[config.mk]
export PLATFORM = ihp-sg13g2
export DESIGN_NAME = fetch_queue_unit
export DESIGN_NICKNAME = d
export VERILOG_FILES = /design/src/rtl/fetch_queue_unit.sv
export SDC_FILE = /design/constraint.sdc
export NUM_CORES = 1
export LEC_CHECK = 0
export BUFFER_PORTS_ARGS = -buffer_cell sg13g2_buf_4
export CAP_MARGIN = 10
export CORE_MARGIN = 22
export CORE_UTILIZATION = 50
export CTS_CLUSTER_SIZE = 8
export DETAILED_ROUTE_END_ITERATION = 16
export PLACE_DENSITY_LB_ADDON = 0.2
export SETUP_SLACK_MARGIN = 0.4
export SLEW_MARGIN = 20
export SYNTH_ARGS = -nofsm -noshare
export SYNTH_HDL_FRONTEND = slang
export SYNTH_SLANG_ARGS = --single-unit
[constraint.sdc]
create_clock -name clk_in -period 22.1 [get_ports clk_in]
set_input_delay 5.525 -clock clk_in [delete_from_list [all_inputs] [get_ports clk_in]]
set_output_delay 5.525 -clock clk_in [all_outputs]
set_load 0.02 [all_outputs]
[src/rtl/fetch_queue_unit.sv]
// fetch_queue_unit: instruction fetch stage.
// Holds the fetch PC, requests the icache, buffers {pc, inst, pred} in a
// DEPTH-entry FIFO and presents the head entry to the decoder (valid/ready).
// ROB redirect beats decoder redirect; either one flushes the FIFO.
// Optional macro FETCH_BHT_EN: adds a 2-bit-counter branch history table.
// Without it, prediction is static not-taken and br_update_* are ignored.
module fetch_queue_unit #(
   parameter logic [31:0] RESET_PC    = 32'h0,
   parameter int          DEPTH       = 4,
   parameter int          BHT_ENTRIES = 64
) (
   input  logic                       clk_in,
   input  logic                       rst_in,
   input  logic                       rob_redirect_valid,
   input  logic [31:0]                rob_redirect_pc,
   input  logic                       dec_redirect_valid,
   input  logic [31:0]                dec_redirect_pc,
   input  logic                       br_update_valid,
   input  logic [31:0]                br_update_pc,
   input  logic                       br_update_taken,
   output logic [31:0]                icache_req_pc,
   input  logic [31:0]                icache_inst,
   input  logic                       icache_hit,
   output logic                       out_valid,
   input  logic                       out_ready,
   output logic [31:0]                out_inst,
   output logic [31:0]                out_pc,
   output logic                       out_pred_taken,
   output logic [$clog2(DEPTH):0]     queue_count
);

   localparam int PW = $clog2(DEPTH);
   localparam int CW = PW + 1;
   localparam logic [CW-1:0] DEPTH_C = CW'(DEPTH);

   logic [31:0]   fetch_pc_q, fetch_pc_d;
   logic [PW-1:0] rd_ptr_q, rd_ptr_d;
   logic [PW-1:0] wr_ptr_q, wr_ptr_d;
   logic [CW-1:0] count_q, count_d;
   logic [31:0]   pc_mem_q   [DEPTH];
   logic [31:0]   pc_mem_d   [DEPTH];
   logic [31:0]   inst_mem_q [DEPTH];
   logic [31:0]   inst_mem_d [DEPTH];
   logic          pred_mem_q [DEPTH];
   logic          pred_mem_d [DEPTH];

   logic          redirect;
   logic [31:0]   redirect_pc;
   logic          push;
   logic          pop;
   logic          pred;

   assign redirect    = rob_redirect_valid | dec_redirect_valid;
   assign redirect_pc = rob_redirect_valid ? rob_redirect_pc : dec_redirect_pc;
   // Full is judged on the registered count, so a same-cycle pop never frees a slot early.
   assign push        = !redirect && icache_hit && (count_q < DEPTH_C);
   assign pop         = !redirect && out_valid && out_ready;

`ifdef FETCH_BHT_EN
   localparam int BI = $clog2(BHT_ENTRIES);

   logic [1:0]    bht_q [BHT_ENTRIES];
   logic [1:0]    bht_d [BHT_ENTRIES];
   logic [BI-1:0] look_idx;
   logic [BI-1:0] upd_idx;
   logic          unused_br_bits;

   assign look_idx       = fetch_pc_q[BI+1:2];
   assign upd_idx        = br_update_pc[BI+1:2];
   assign unused_br_bits = ^{br_update_pc[31:BI+2], br_update_pc[1:0]};
   // Lookup reads the registered table, so a same-cycle update is not visible yet.
   assign pred           = bht_q[look_idx][1];

   // Saturating counter update from committed branches, independent of stalls/redirects.
   always_comb begin
      bht_d = bht_q;
      if (br_update_valid) begin
         if (br_update_taken && (bht_q[upd_idx] != 2'b11))
            bht_d[upd_idx] = bht_q[upd_idx] + 2'b01;
         else if (!br_update_taken && (bht_q[upd_idx] != 2'b00))
            bht_d[upd_idx] = bht_q[upd_idx] - 2'b01;
      end
   end

   // BHT storage; counters start weakly not-taken.
   always_ff @(posedge clk_in or posedge rst_in) begin
      if (rst_in) begin
         for (int i = 0; i < BHT_ENTRIES; i++) bht_q[i] <= 2'b01;
      end else begin
         bht_q <= bht_d;
      end
   end
`else
   logic unused_br;

   assign unused_br = ^{br_update_valid, br_update_pc, br_update_taken};
   assign pred      = 1'b0;
`endif

   // Next fetch PC, FIFO pointers, occupancy and entry writes.
   always_comb begin
      fetch_pc_d = fetch_pc_q;
      rd_ptr_d   = rd_ptr_q;
      wr_ptr_d   = wr_ptr_q;
      count_d    = count_q;
      pc_mem_d   = pc_mem_q;
      inst_mem_d = inst_mem_q;
      pred_mem_d = pred_mem_q;
      if (redirect) begin
         fetch_pc_d = redirect_pc;
         rd_ptr_d   = '0;
         wr_ptr_d   = '0;
         count_d    = '0;
      end else begin
         if (push) begin
            pc_mem_d[wr_ptr_q]   = fetch_pc_q;
            inst_mem_d[wr_ptr_q] = icache_inst;
            pred_mem_d[wr_ptr_q] = pred;
            wr_ptr_d             = wr_ptr_q + PW'(1);
            fetch_pc_d           = fetch_pc_q + 32'd4;
         end
         if (pop) rd_ptr_d = rd_ptr_q + PW'(1);
         case ({push, pop})
            2'b10:   count_d = count_q + CW'(1);
            2'b01:   count_d = count_q - CW'(1);
            default: count_d = count_q;
         endcase
      end
   end

   // Fetch state and FIFO registers.
   always_ff @(posedge clk_in or posedge rst_in) begin
      if (rst_in) begin
         fetch_pc_q <= RESET_PC;
         rd_ptr_q   <= '0;
         wr_ptr_q   <= '0;
         count_q    <= '0;
         for (int i = 0; i < DEPTH; i++) begin
            pc_mem_q[i]   <= '0;
            inst_mem_q[i] <= '0;
            pred_mem_q[i] <= 1'b0;
         end
      end else begin
         fetch_pc_q <= fetch_pc_d;
         rd_ptr_q   <= rd_ptr_d;
         wr_ptr_q   <= wr_ptr_d;
         count_q    <= count_d;
         pc_mem_q   <= pc_mem_d;
         inst_mem_q <= inst_mem_d;
         pred_mem_q <= pred_mem_d;
      end
   end

   assign icache_req_pc  = fetch_pc_q;
   assign out_valid      = (count_q != '0);
   assign out_pc         = pc_mem_q[rd_ptr_q];
   assign out_inst       = inst_mem_q[rd_ptr_q];
   assign out_pred_taken = pred_mem_q[rd_ptr_q];
   assign queue_count    = count_q;

endmodule

==> metrics.txt, run 1 <==
overflow left after global routing 0; PD cells 48.3 nW/um^2; max-fanout violation count 0; Initial Utilization 0.511; vias in the first global route 10,086; Core Area 50,600 um^2; first-pass GRT wire length 76,900 um; Layout Cells excl Fill 1,354; post-cts sizing count 0; gr usage total 0.0898; Starting DRT DRC Count 338; via density per instance 6.76; CP cell instances buf_4 > nor2_1 > nand2_1 > nor3_1 > buf_1 > buf_1 > buf_1 > mux2_1; Final setup viols 0; 1st-pass router iterations 4; Crit. End Element flop; P_leak 1490 nW; critical path type primary input to flop; f_max 0.125 GHz; setup TNS 0 ns; startpoint types primary input; initial antenna violation count 0; Slew Viols, Final 0; peak supply drop 0.000815 V; crit-path max FO 8; Worst-Margin Slew 0.733 ns; area grow syn2layout 19.4%; Worst-path clk slew 0.02 ns; largest net degree at the start of global routing 9; Hold Buf Count CTS 0; CTS root buffer buf_8; CP Buf/Inv Count 4; Critical Path Most Common Cell buf_1; Die Y 271 um; Main synth FF type dfrbpq_1; share of layout cells above drive strength 1 0.189; RSZ-0062 raised after global routing false; Syn Std Cell Area 25,900 um^2; post-synthesis register bit count 299; die area 73,600 um^2; status complete, no violations; Distinct cells, synth 33; Seq/Total Area, Yosys 0.567; gpl congestion 0.560; post-CTS setup buffers 0; Placement Rows 59; antenna diode count 0; clock sinks 299; IO Port Bufs 202; Clock Path Buffers 3; max_cap viols 0; required time worst endpoint 22.28 ns; Final nets 1,489; Mapped Cells 1,051; CTS tree done; vias 9,147; CP Data Arrival Time 8.20 ns; drt wl/cell 37.3 um; crit-path max cell delay 0.66 ns; slew margin rel. 0.708; Detail Route Antenna Nets 0; DRC viols 0; CTS buffer count 47; Top Ports 237; number of well taps 0; CP delay by family, top simple AND/OR/NAND/NOR gates; Routed WL 50,500 um; cell total after placement 1,304; YS warnings 1; Detailed Place HPWL 38,900 um; post-layout min period 8.02 ns; slowest CP cell nor3_1; Final Hold Viols 0; clock skew 0.0179 ns; HP Class flop to flop; final period utilization 0.363; synthesized net count 1,187; H-tree depth 3; hold_ws 0.270 ns; Worst-Skew Late Latency 0.31 ns; DIE WIDTH 271 um; syn avg cell area 24.6 um^2
==> final cells by class <==
type                            instances  area, um^2
Clock buffer                           50        2070
Fill cell                            2380       19800
Inverter                               34         185
Multi-Input combinational cell        617        9930
Sequential cell                       299       14600
Timing Repair Buffer                  354        4040
==> synthesized netlist by cell type, types with 2 or more instances <==
library cell / instances / share of area
dfrbpq_1: 299 / 0.57
buf_8: 14 / 0.013
inv_1: 34 / 0.0072
nand3_1: 14 / 0.0049
a22oi_1: 22 / 0.0092
xnor2_1: 9 / 0.0051
and2_1: 10 / 0.0035
buf_1: 57 / 0.016
mux4_1: 65 / 0.096
and4_1: 2 / 0.0011
buf_4: 13 / 0.0073
nand2_1: 49 / 0.014
or2_1: 2 / 0.00070
nor2b_1: 13 / 0.0046
o21ai_1: 56 / 0.020
or3_1: 3 / 0.0015
xor2_1: 11 / 0.0062
nor3_1: 9 / 0.0032
nand4_1: 13 / 0.0055
and3_1: 3 / 0.0015
nor4_1: 5 / 0.0021
mux2_1: 254 / 0.18
a21oi_1: 26 / 0.0091
a221oi_1: 4 / 0.0022
nor4_2: 2 / 0.0017
nor2_1: 28 / 0.0079
buf_2: 17 / 0.0060
nand2b_1: 12 / 0.0042
==> report_power, final <==
part,internal (mW),switching (mW)
clock,0.298,0.158
combinational,0.105,0.0786
sequential,0.822,0.0280
==> per-stage QoR <==
step            util  area (um^2)  worst slack [ns]  power (mW)
4_1_cts        0.610        30900             14.01        1.50
6_report       0.610        30900             14.08        1.49
5_1_grt        0.610        30900             13.79        1.53
3_5_place_dp   0.569        28800             13.67        1.04
3_3_place_gp   0.569        28800             13.66        1.04
2_1_floorplan      -        25900             11.32       0.971
==> worst paths after layout <==
kind / from / endpoint / slack, ns / cells past startpoint
worst max-delay path: dec_redirect_valid / inst_mem_q[121] / 14.08 / 8
worst min-delay path: pred_mem_q[1] / pred_mem_q[1] / 0.27 / 1
worst max register to register: queue_count[2] / inst_mem_q[121] / 19.50 / 7
worst min register to register: pred_mem_q[1] / pred_mem_q[1] / 0.27 / 1
max in group asynchronous: rst_in / pc_mem_q[89] / 15.37 / 7
min in group asynchronous: rst_in / inst_mem_q[16] / 5.68 / 3
==> cell families after synthesis <==
kind of cell,synth area share
AOI/OAI and AO/OA,0.0407
buffers and inverters,0.0492
and+or+nand+nor,0.0581
muxes,0.274
xor gates and xnor gates,0.0112
DFF,0.567
==> routing by layer <==
| layer | vias up | routed length, um | GRT usage |
|---|---|---|---|
| Metal1 | 4716 | - | - |
| Metal2 | 4330 | 26000 | 0.213 |
| Metal3 | 101 | 23900 | 0.152 |
| Metal4 | 0 | 586 | 0 |
| Metal5 | - | 0 | 0 |
==> sequential cells by signal, summed over array words and instances (netlist names) <==
register       flops
inst_mem_q       128
pc_mem_q         128
icache_req_pc     32
pred_mem_q         4
queue_count        3
rd_ptr_q           2
wr_ptr_q           2
==> cell usage in the layout, fill, tap and decap left out, drive strengths merged, types with 2 or more instances in the layout <==
| cell | Yosys | final |
|---|---|---|
| mux2 | 254 | 254 |
| nor2 | 28 | 28 |
| xor2 | 11 | 11 |
| a21oi | 26 | 26 |
| inv | 34 | 34 |
| nor4 | 7 | 7 |
| mux4 | 65 | 65 |
| nand4 | 13 | 13 |
| and2 | 10 | 10 |
| nand2b | 12 | 12 |
| a22oi | 22 | 22 |
| nand2 | 50 | 50 |
| nor2b | 13 | 13 |
| xnor2 | 9 | 9 |
| o21ai | 56 | 56 |
| or2 | 2 | 2 |
| or3 | 3 | 3 |
| buf | 101 | 404 |
| dfrbpq | 299 | 299 |
| and3 | 3 | 3 |
| a221oi | 4 | 4 |
| and4 | 2 | 2 |
| nor3 | 10 | 10 |
| nand3 | 14 | 14 |
(Power assumes the default switching activity.)
==> run 2, diff against run 1 <==
- clock period: 22.1 -> 8.1 ns (I/O delays scaled with it)
==> run 2 against run 1 <==
Total power grew to 2.7 times the previous value. Hold slack gained 0.00063 ns. Routed wire length grew 0.86%. Non-clock buffer count grew 4. Sequential cell count is the same. Sequential power grew to 2.7 times the previous value. Sequential share of layout area is essentially flat. Worst setup slack lost 10 ns. Final cell count grew 0.30%. Clock-buffer cell count is the same. Global-route usage grew 0.055 points. Critical path type is now flop to output pin.
==> metrics.txt, run 2 (synthesis results as in run 1) <==
Routed WL 50,900 um (was 50,500 um); CTS root buffer buf_8 (unchanged); Hold Buf Count CTS 0 (unchanged); peak supply drop 0.00240 V (was 0.000815 V); Worst-path clk slew 0.03 ns (was 0.02 ns); antenna diode count 0 (unchanged); die area 73,600 um^2 (unchanged); Reg2Reg Launch Point queue_count[2] (unchanged); P_leak 1490 nW (about the same); IO Port Bufs 202 (unchanged); crit-path max FO 8 (unchanged); CP Buf/Inv Count 5 (was 4); HP Class flop to flop (unchanged); clock skew 0.00673 ns (was 0.0179 ns); area grow syn2layout 19.5% (was 19.4%); CP delay by family, top buffers and inverters (was simple AND/OR/NAND/NOR gates); CTS buffer count 47 (unchanged); Crit. End Element output pin (was flop); Worst-Skew Late Latency 0.31 ns (about the same); Top Ports 237 (unchanged); largest net degree at the start of global routing 9 (unchanged); share of layout cells above drive strength 1 0.189 (about the same); Detail Route Antenna Nets 0 (unchanged); most common cell after layout, fill and taps aside dfrbpq_1 (unchanged); vias in the first global route 10,222 (was 10,086); Critical Path Most Common Cell buf_1 (unchanged); critical path type flop to output pin (was primary input to flop); f_max 0.224 GHz; max-fanout violation count 0 (unchanged); status complete, no violations (unchanged); most frequent cells in the layout dfrbpq_1, mux2_1, buf_4, buf_1, mux4_1 (unchanged); H-tree depth 3 (unchanged); DRC viols 0 (unchanged); slew margin rel. 0.784 (was 0.708); vias 9,172 (was 9,147); Metal3 WL 24,000 um (was 23,900 um); Detailed Place HPWL 39,500 um (was 38,900 um); clock sinks 299 (unchanged); first-pass GRT wire length 77,100 um (was 76,900 um); max_cap viols 0 (unchanged); final period utilization 0.552; RSZ-0062 raised after global routing false (unchanged); Initial Utilization 0.511 (unchanged); worst setup path start rd_ptr_q[0] (was dec_redirect_valid); post-cts sizing count 0 (unchanged); CTS tree done (unchanged); Starting DRT DRC Count 373 (was 338); Slew Viols, Final 0 (unchanged); hold_sp pred_mem_q[3] (was pred_mem_q[1]); gpl congestion 0.559 (was 0.560); Metal2 WL 26,400 um (was 26,000 um); via density per instance 6.75 (was 6.76); Final nets 1,493 (was 1,489); required time worst endpoint 6.08 ns (was 22.28 ns); PD cells 131 nW/um^2 (was 48.3 nW/um^2); DIE WIDTH 271 um (unchanged); number of well taps 0 (unchanged); setup TNS 0 ns (unchanged); Clock Path Buffers 3 (unchanged); Final Hold Viols 0 (unchanged); Die Y 271 um (unchanged); Final setup viols 0 (unchanged); Placement Rows 59 (unchanged); 1st-pass router iterations 4 (unchanged); gr usage total 0.0903 (was 0.0898); CP cell instances buf_1 > buf_1 > buf_1 > buf_1 > mux4_1 > buf_4 (was buf_4 > nor2_1 > nand2_1 > nor3_1 > buf_1 > buf_1 > buf_1 > mux2_1); post-layout min period 4.47 ns; post-CTS setup buffers 0 (unchanged); slowest CP cell buf_1 (was nor3_1); crit-path max cell delay 0.40 ns (was 0.66 ns); Core Area 50,600 um^2 (unchanged); overflow left after global routing 0 (unchanged); startpoint types flop (was primary input); initial antenna violation count 0 (unchanged); Routed Metal4 length 569 um (was 586 um); CP Data Arrival Time 2.45 ns (was 8.20 ns); drt wl/cell 37.5 um (was 37.3 um); Layout Utilization 0.610 (about the same); Worst-Margin Slew 0.540 ns (was 0.733 ns)
-- run 2: cell type report --
cell class	count	area, um^2
Inverter	34	185
Clock buffer	50	2070
Timing Repair Buffer	358	4060
Multi-Input combinational cell	617	9930
Fill cell	2339	19700
Sequential cell	299	14600
-- run 2: final timing paths --
| check | end | cells after the start | slack, ns |
|---|---|---|---|
| max in group asynchronous | pc_mem_q[107] | 8 | 4.52 |
| hold / removal | pred_mem_q[3] | 1 | 0.27 |
| setup reg to reg | inst_mem_q[108] | 8 | 5.79 |
| min in group asynchronous | inst_mem_q[31] | 2 | 2.07 |
| setup / recovery | out_inst[9] | 6 | 3.63 |
| hold reg to reg | pred_mem_q[3] | 1 | 0.27 |
-- run 2: through the flow --
stage	power [mW]	cell area, um^2	worst slack, ns	hold slack [ns]	instances
after floorplan	2.65	25900	0.824	0.254	1051
after global placement	2.83	28800	3.88	0.263	1308
after detailed placement	2.84	28800	3.82	0.267	1308
after CTS	4.08	30900	3.57	0.274	1358
after global routing	4.17	30900	3.47	0.292	1358
final	4.06	30900	3.63	0.271	1358
-- run 2: power by group --
part	internal [mW]	switching, mW
clock network	0.814	0.427
logic	0.287	0.215
registers	2.24	0.0766
total	3.34	0.718
-- run 2: routing by layer --
metal   vias up  global-route usage  share of wire
Metal2     4370               0.214           0.52
Metal1     4713                   -              -
Metal3       89               0.153           0.47
Metal5        -                   0              0
Metal4        0            0.000118          0.011
==> run 3, diff against run 2 <==
- clock period: 8.1 -> 4.3 ns (I/O delays scaled with it)
==> run 3 against run 2 <==
Sequential share of layout area hardly changed. Sequential power increased by 88%. Sequential cell count unchanged. Via count fell by 0.44%. Clock power grew 88%. Worst setup slack got worse by 2.1 ns. Largest power group unchanged.
==> metrics.txt, run 3 (synthesis results as in run 1) <==
most frequent cells in the layout dfrbpq_1, mux2_1, buf_4, buf_1, mux4_1 (unchanged); Psw 1.33 mW (was 0.718 mW); Final Hold Viols 0 (unchanged); clock share of power 0.305 (was 0.306); DIE WIDTH 271 um (unchanged); hold_ws 0.269 ns (was 0.271 ns); slew margin rel. 0.792 (was 0.784); crit-path max cell delay 0.44 ns (was 0.40 ns); Die Y 271 um (unchanged); H-tree depth 3 (unchanged); required time worst endpoint 3.22 ns (was 6.08 ns); Top Ports 237 (unchanged); first-pass GRT wire length 75,300 um (was 77,100 um); crit-path max FO 8 (unchanged); startpoint types flop (unchanged); largest net degree at the start of global routing 9 (unchanged); antenna diode count 0 (unchanged); Core Area 50,600 um^2 (unchanged); Placement Rows 59 (unchanged); initial antenna violation count 0 (unchanged); clock sinks 299 (unchanged); final period utilization 0.646; footprint of the multi-input gates 9930 um^2 (unchanged); die area 73,600 um^2 (unchanged); P_int 6.30 mW (was 3.34 mW); vias 9,132 (was 9,172); Comb power frac 0.123 (about the same); share of layout cells above drive strength 1 0.193 (was 0.189); slowest CP cell buf_1 (unchanged); gpl congestion 0.556 (was 0.559); max-fanout violation count 0 (unchanged); Detailed Place HPWL 38,500 um (was 39,500 um); Crit. End Element output pin (unchanged); CTS tree done (unchanged); clock skew 0.00896 ns (was 0.00673 ns); Clock Path Buffers 3 (unchanged); P_leak 1490 nW (about the same); post-CTS setup buffers 0 (unchanged); f_max 0.360 GHz; area grow syn2layout 19.5% (about the same); Worst-Skew Late Latency 0.31 ns (about the same); status complete, no violations (unchanged); overflow left after global routing 0 (unchanged); drt wl/cell 36.4 um (was 37.5 um); Routed WL 49,400 um (was 50,900 um); gr usage total 0.0881 (was 0.0903); peak supply drop 0.00450 V (was 0.00240 V); max_cap viols 0 (unchanged); CP Buf/Inv Count 3 (was 5); DRC viols 0 (unchanged); HP Class flop to flop (unchanged); Total Power 7.63 mW (was 4.06 mW); Hold Buf Count CTS 0 (unchanged); number of well taps 0 (unchanged); post-cts sizing count 0 (unchanged); Worst-Margin Slew 0.522 ns (was 0.540 ns); Starting DRT DRC Count 448 (was 373); CP delay by family, top buffers and inverters (unchanged); vias in the first global route 10,025 (was 10,222); CP cell instances buf_1 > buf_1 > mux4_1 > buf_4 (was buf_1 > buf_1 > buf_1 > buf_1 > mux4_1 > buf_4); register area 14,600 um^2 (unchanged); IO Port Bufs 202 (unchanged); RSZ-0062 raised after global routing false (unchanged); PD cells 247 nW/um^2 (was 131 nW/um^2); critical path type flop to output pin (unchanged); Reg power frac 0.572 (was 0.571); Detail Route Antenna Nets 0 (unchanged); Slew Viols, Final 0 (unchanged); post-layout min period 2.78 ns; CP Data Arrival Time 1.70 ns (was 2.45 ns); setup TNS 0 ns (unchanged); Sw Share 0.175 (was 0.177); Layout Utilization 0.610 (about the same); most common cell after layout, fill and taps aside dfrbpq_1 (unchanged); via density per instance 6.73 (was 6.75); Initial Utilization 0.511 (unchanged); Fillers 2,357 (was 2,339); Critical Path Most Common Cell buf_1 (unchanged); Final nets 1,492 (was 1,493); CTS buffer count 47 (unchanged); Final setup viols 0 (unchanged); 1st-pass router iterations 4 (unchanged); Worst-path clk slew 0.03 ns (about the same); CTS root buffer buf_8 (unchanged)
[run 3: final cells by class]
cell class              instances  area share
flip-flops and latches        299       0.474
multi-input cells             617       0.321
repair buffers                357       0.132
clock buffers                  50      0.0670
inverters                      34     0.00605
[run 3: metrics by stage]
stage	instances	setup WS [ns]	area [um^2]
after floorplan	1051	0.470	25900
after global placement	1307	1.48	28800
after detailed placement	1307	1.48	28800
after CTS	1357	1.46	30900
after global routing	1357	1.38	30900
final	1357	1.52	30900
[run 3: power groups by stage]
stage	Sequential, mW	Clock, mW	Combinational (mW)
after CTS	4.37	2.35	0.960
after global routing	4.40	2.44	1.02
after detailed placement	4.40	0	0.952
final	4.37	2.33	0.940
after floorplan	4.38	0	0.572
after global placement	4.39	0	0.947
[run 3: metal layers]
layer,global-route usage,wire length [um],up-vias
Metal4,0,804,0
Metal2,0.210,25200,4286
Metal1,-,-,4730
Metal3,0.149,23400,116
Metal5,0,0,-
[run 3: worst paths after layout]
kind / from / end / slack [ns] / cells after the start
hold / removal: pred_mem_q[0] / pred_mem_q[0] / 0.27 / 1
setup / recovery: rd_ptr_q[0] / out_pc[14] / 1.52 / 4
setup reg to reg: icache_req_pc[5] / icache_req_pc[24] / 2.32 / 7
hold reg to reg: pred_mem_q[0] / pred_mem_q[0] / 0.27 / 1
min in group asynchronous: rst_in / pc_mem_q[35] / 1.04 / 2
max in group asynchronous: rst_in / inst_mem_q[14] / 2.18 / 7
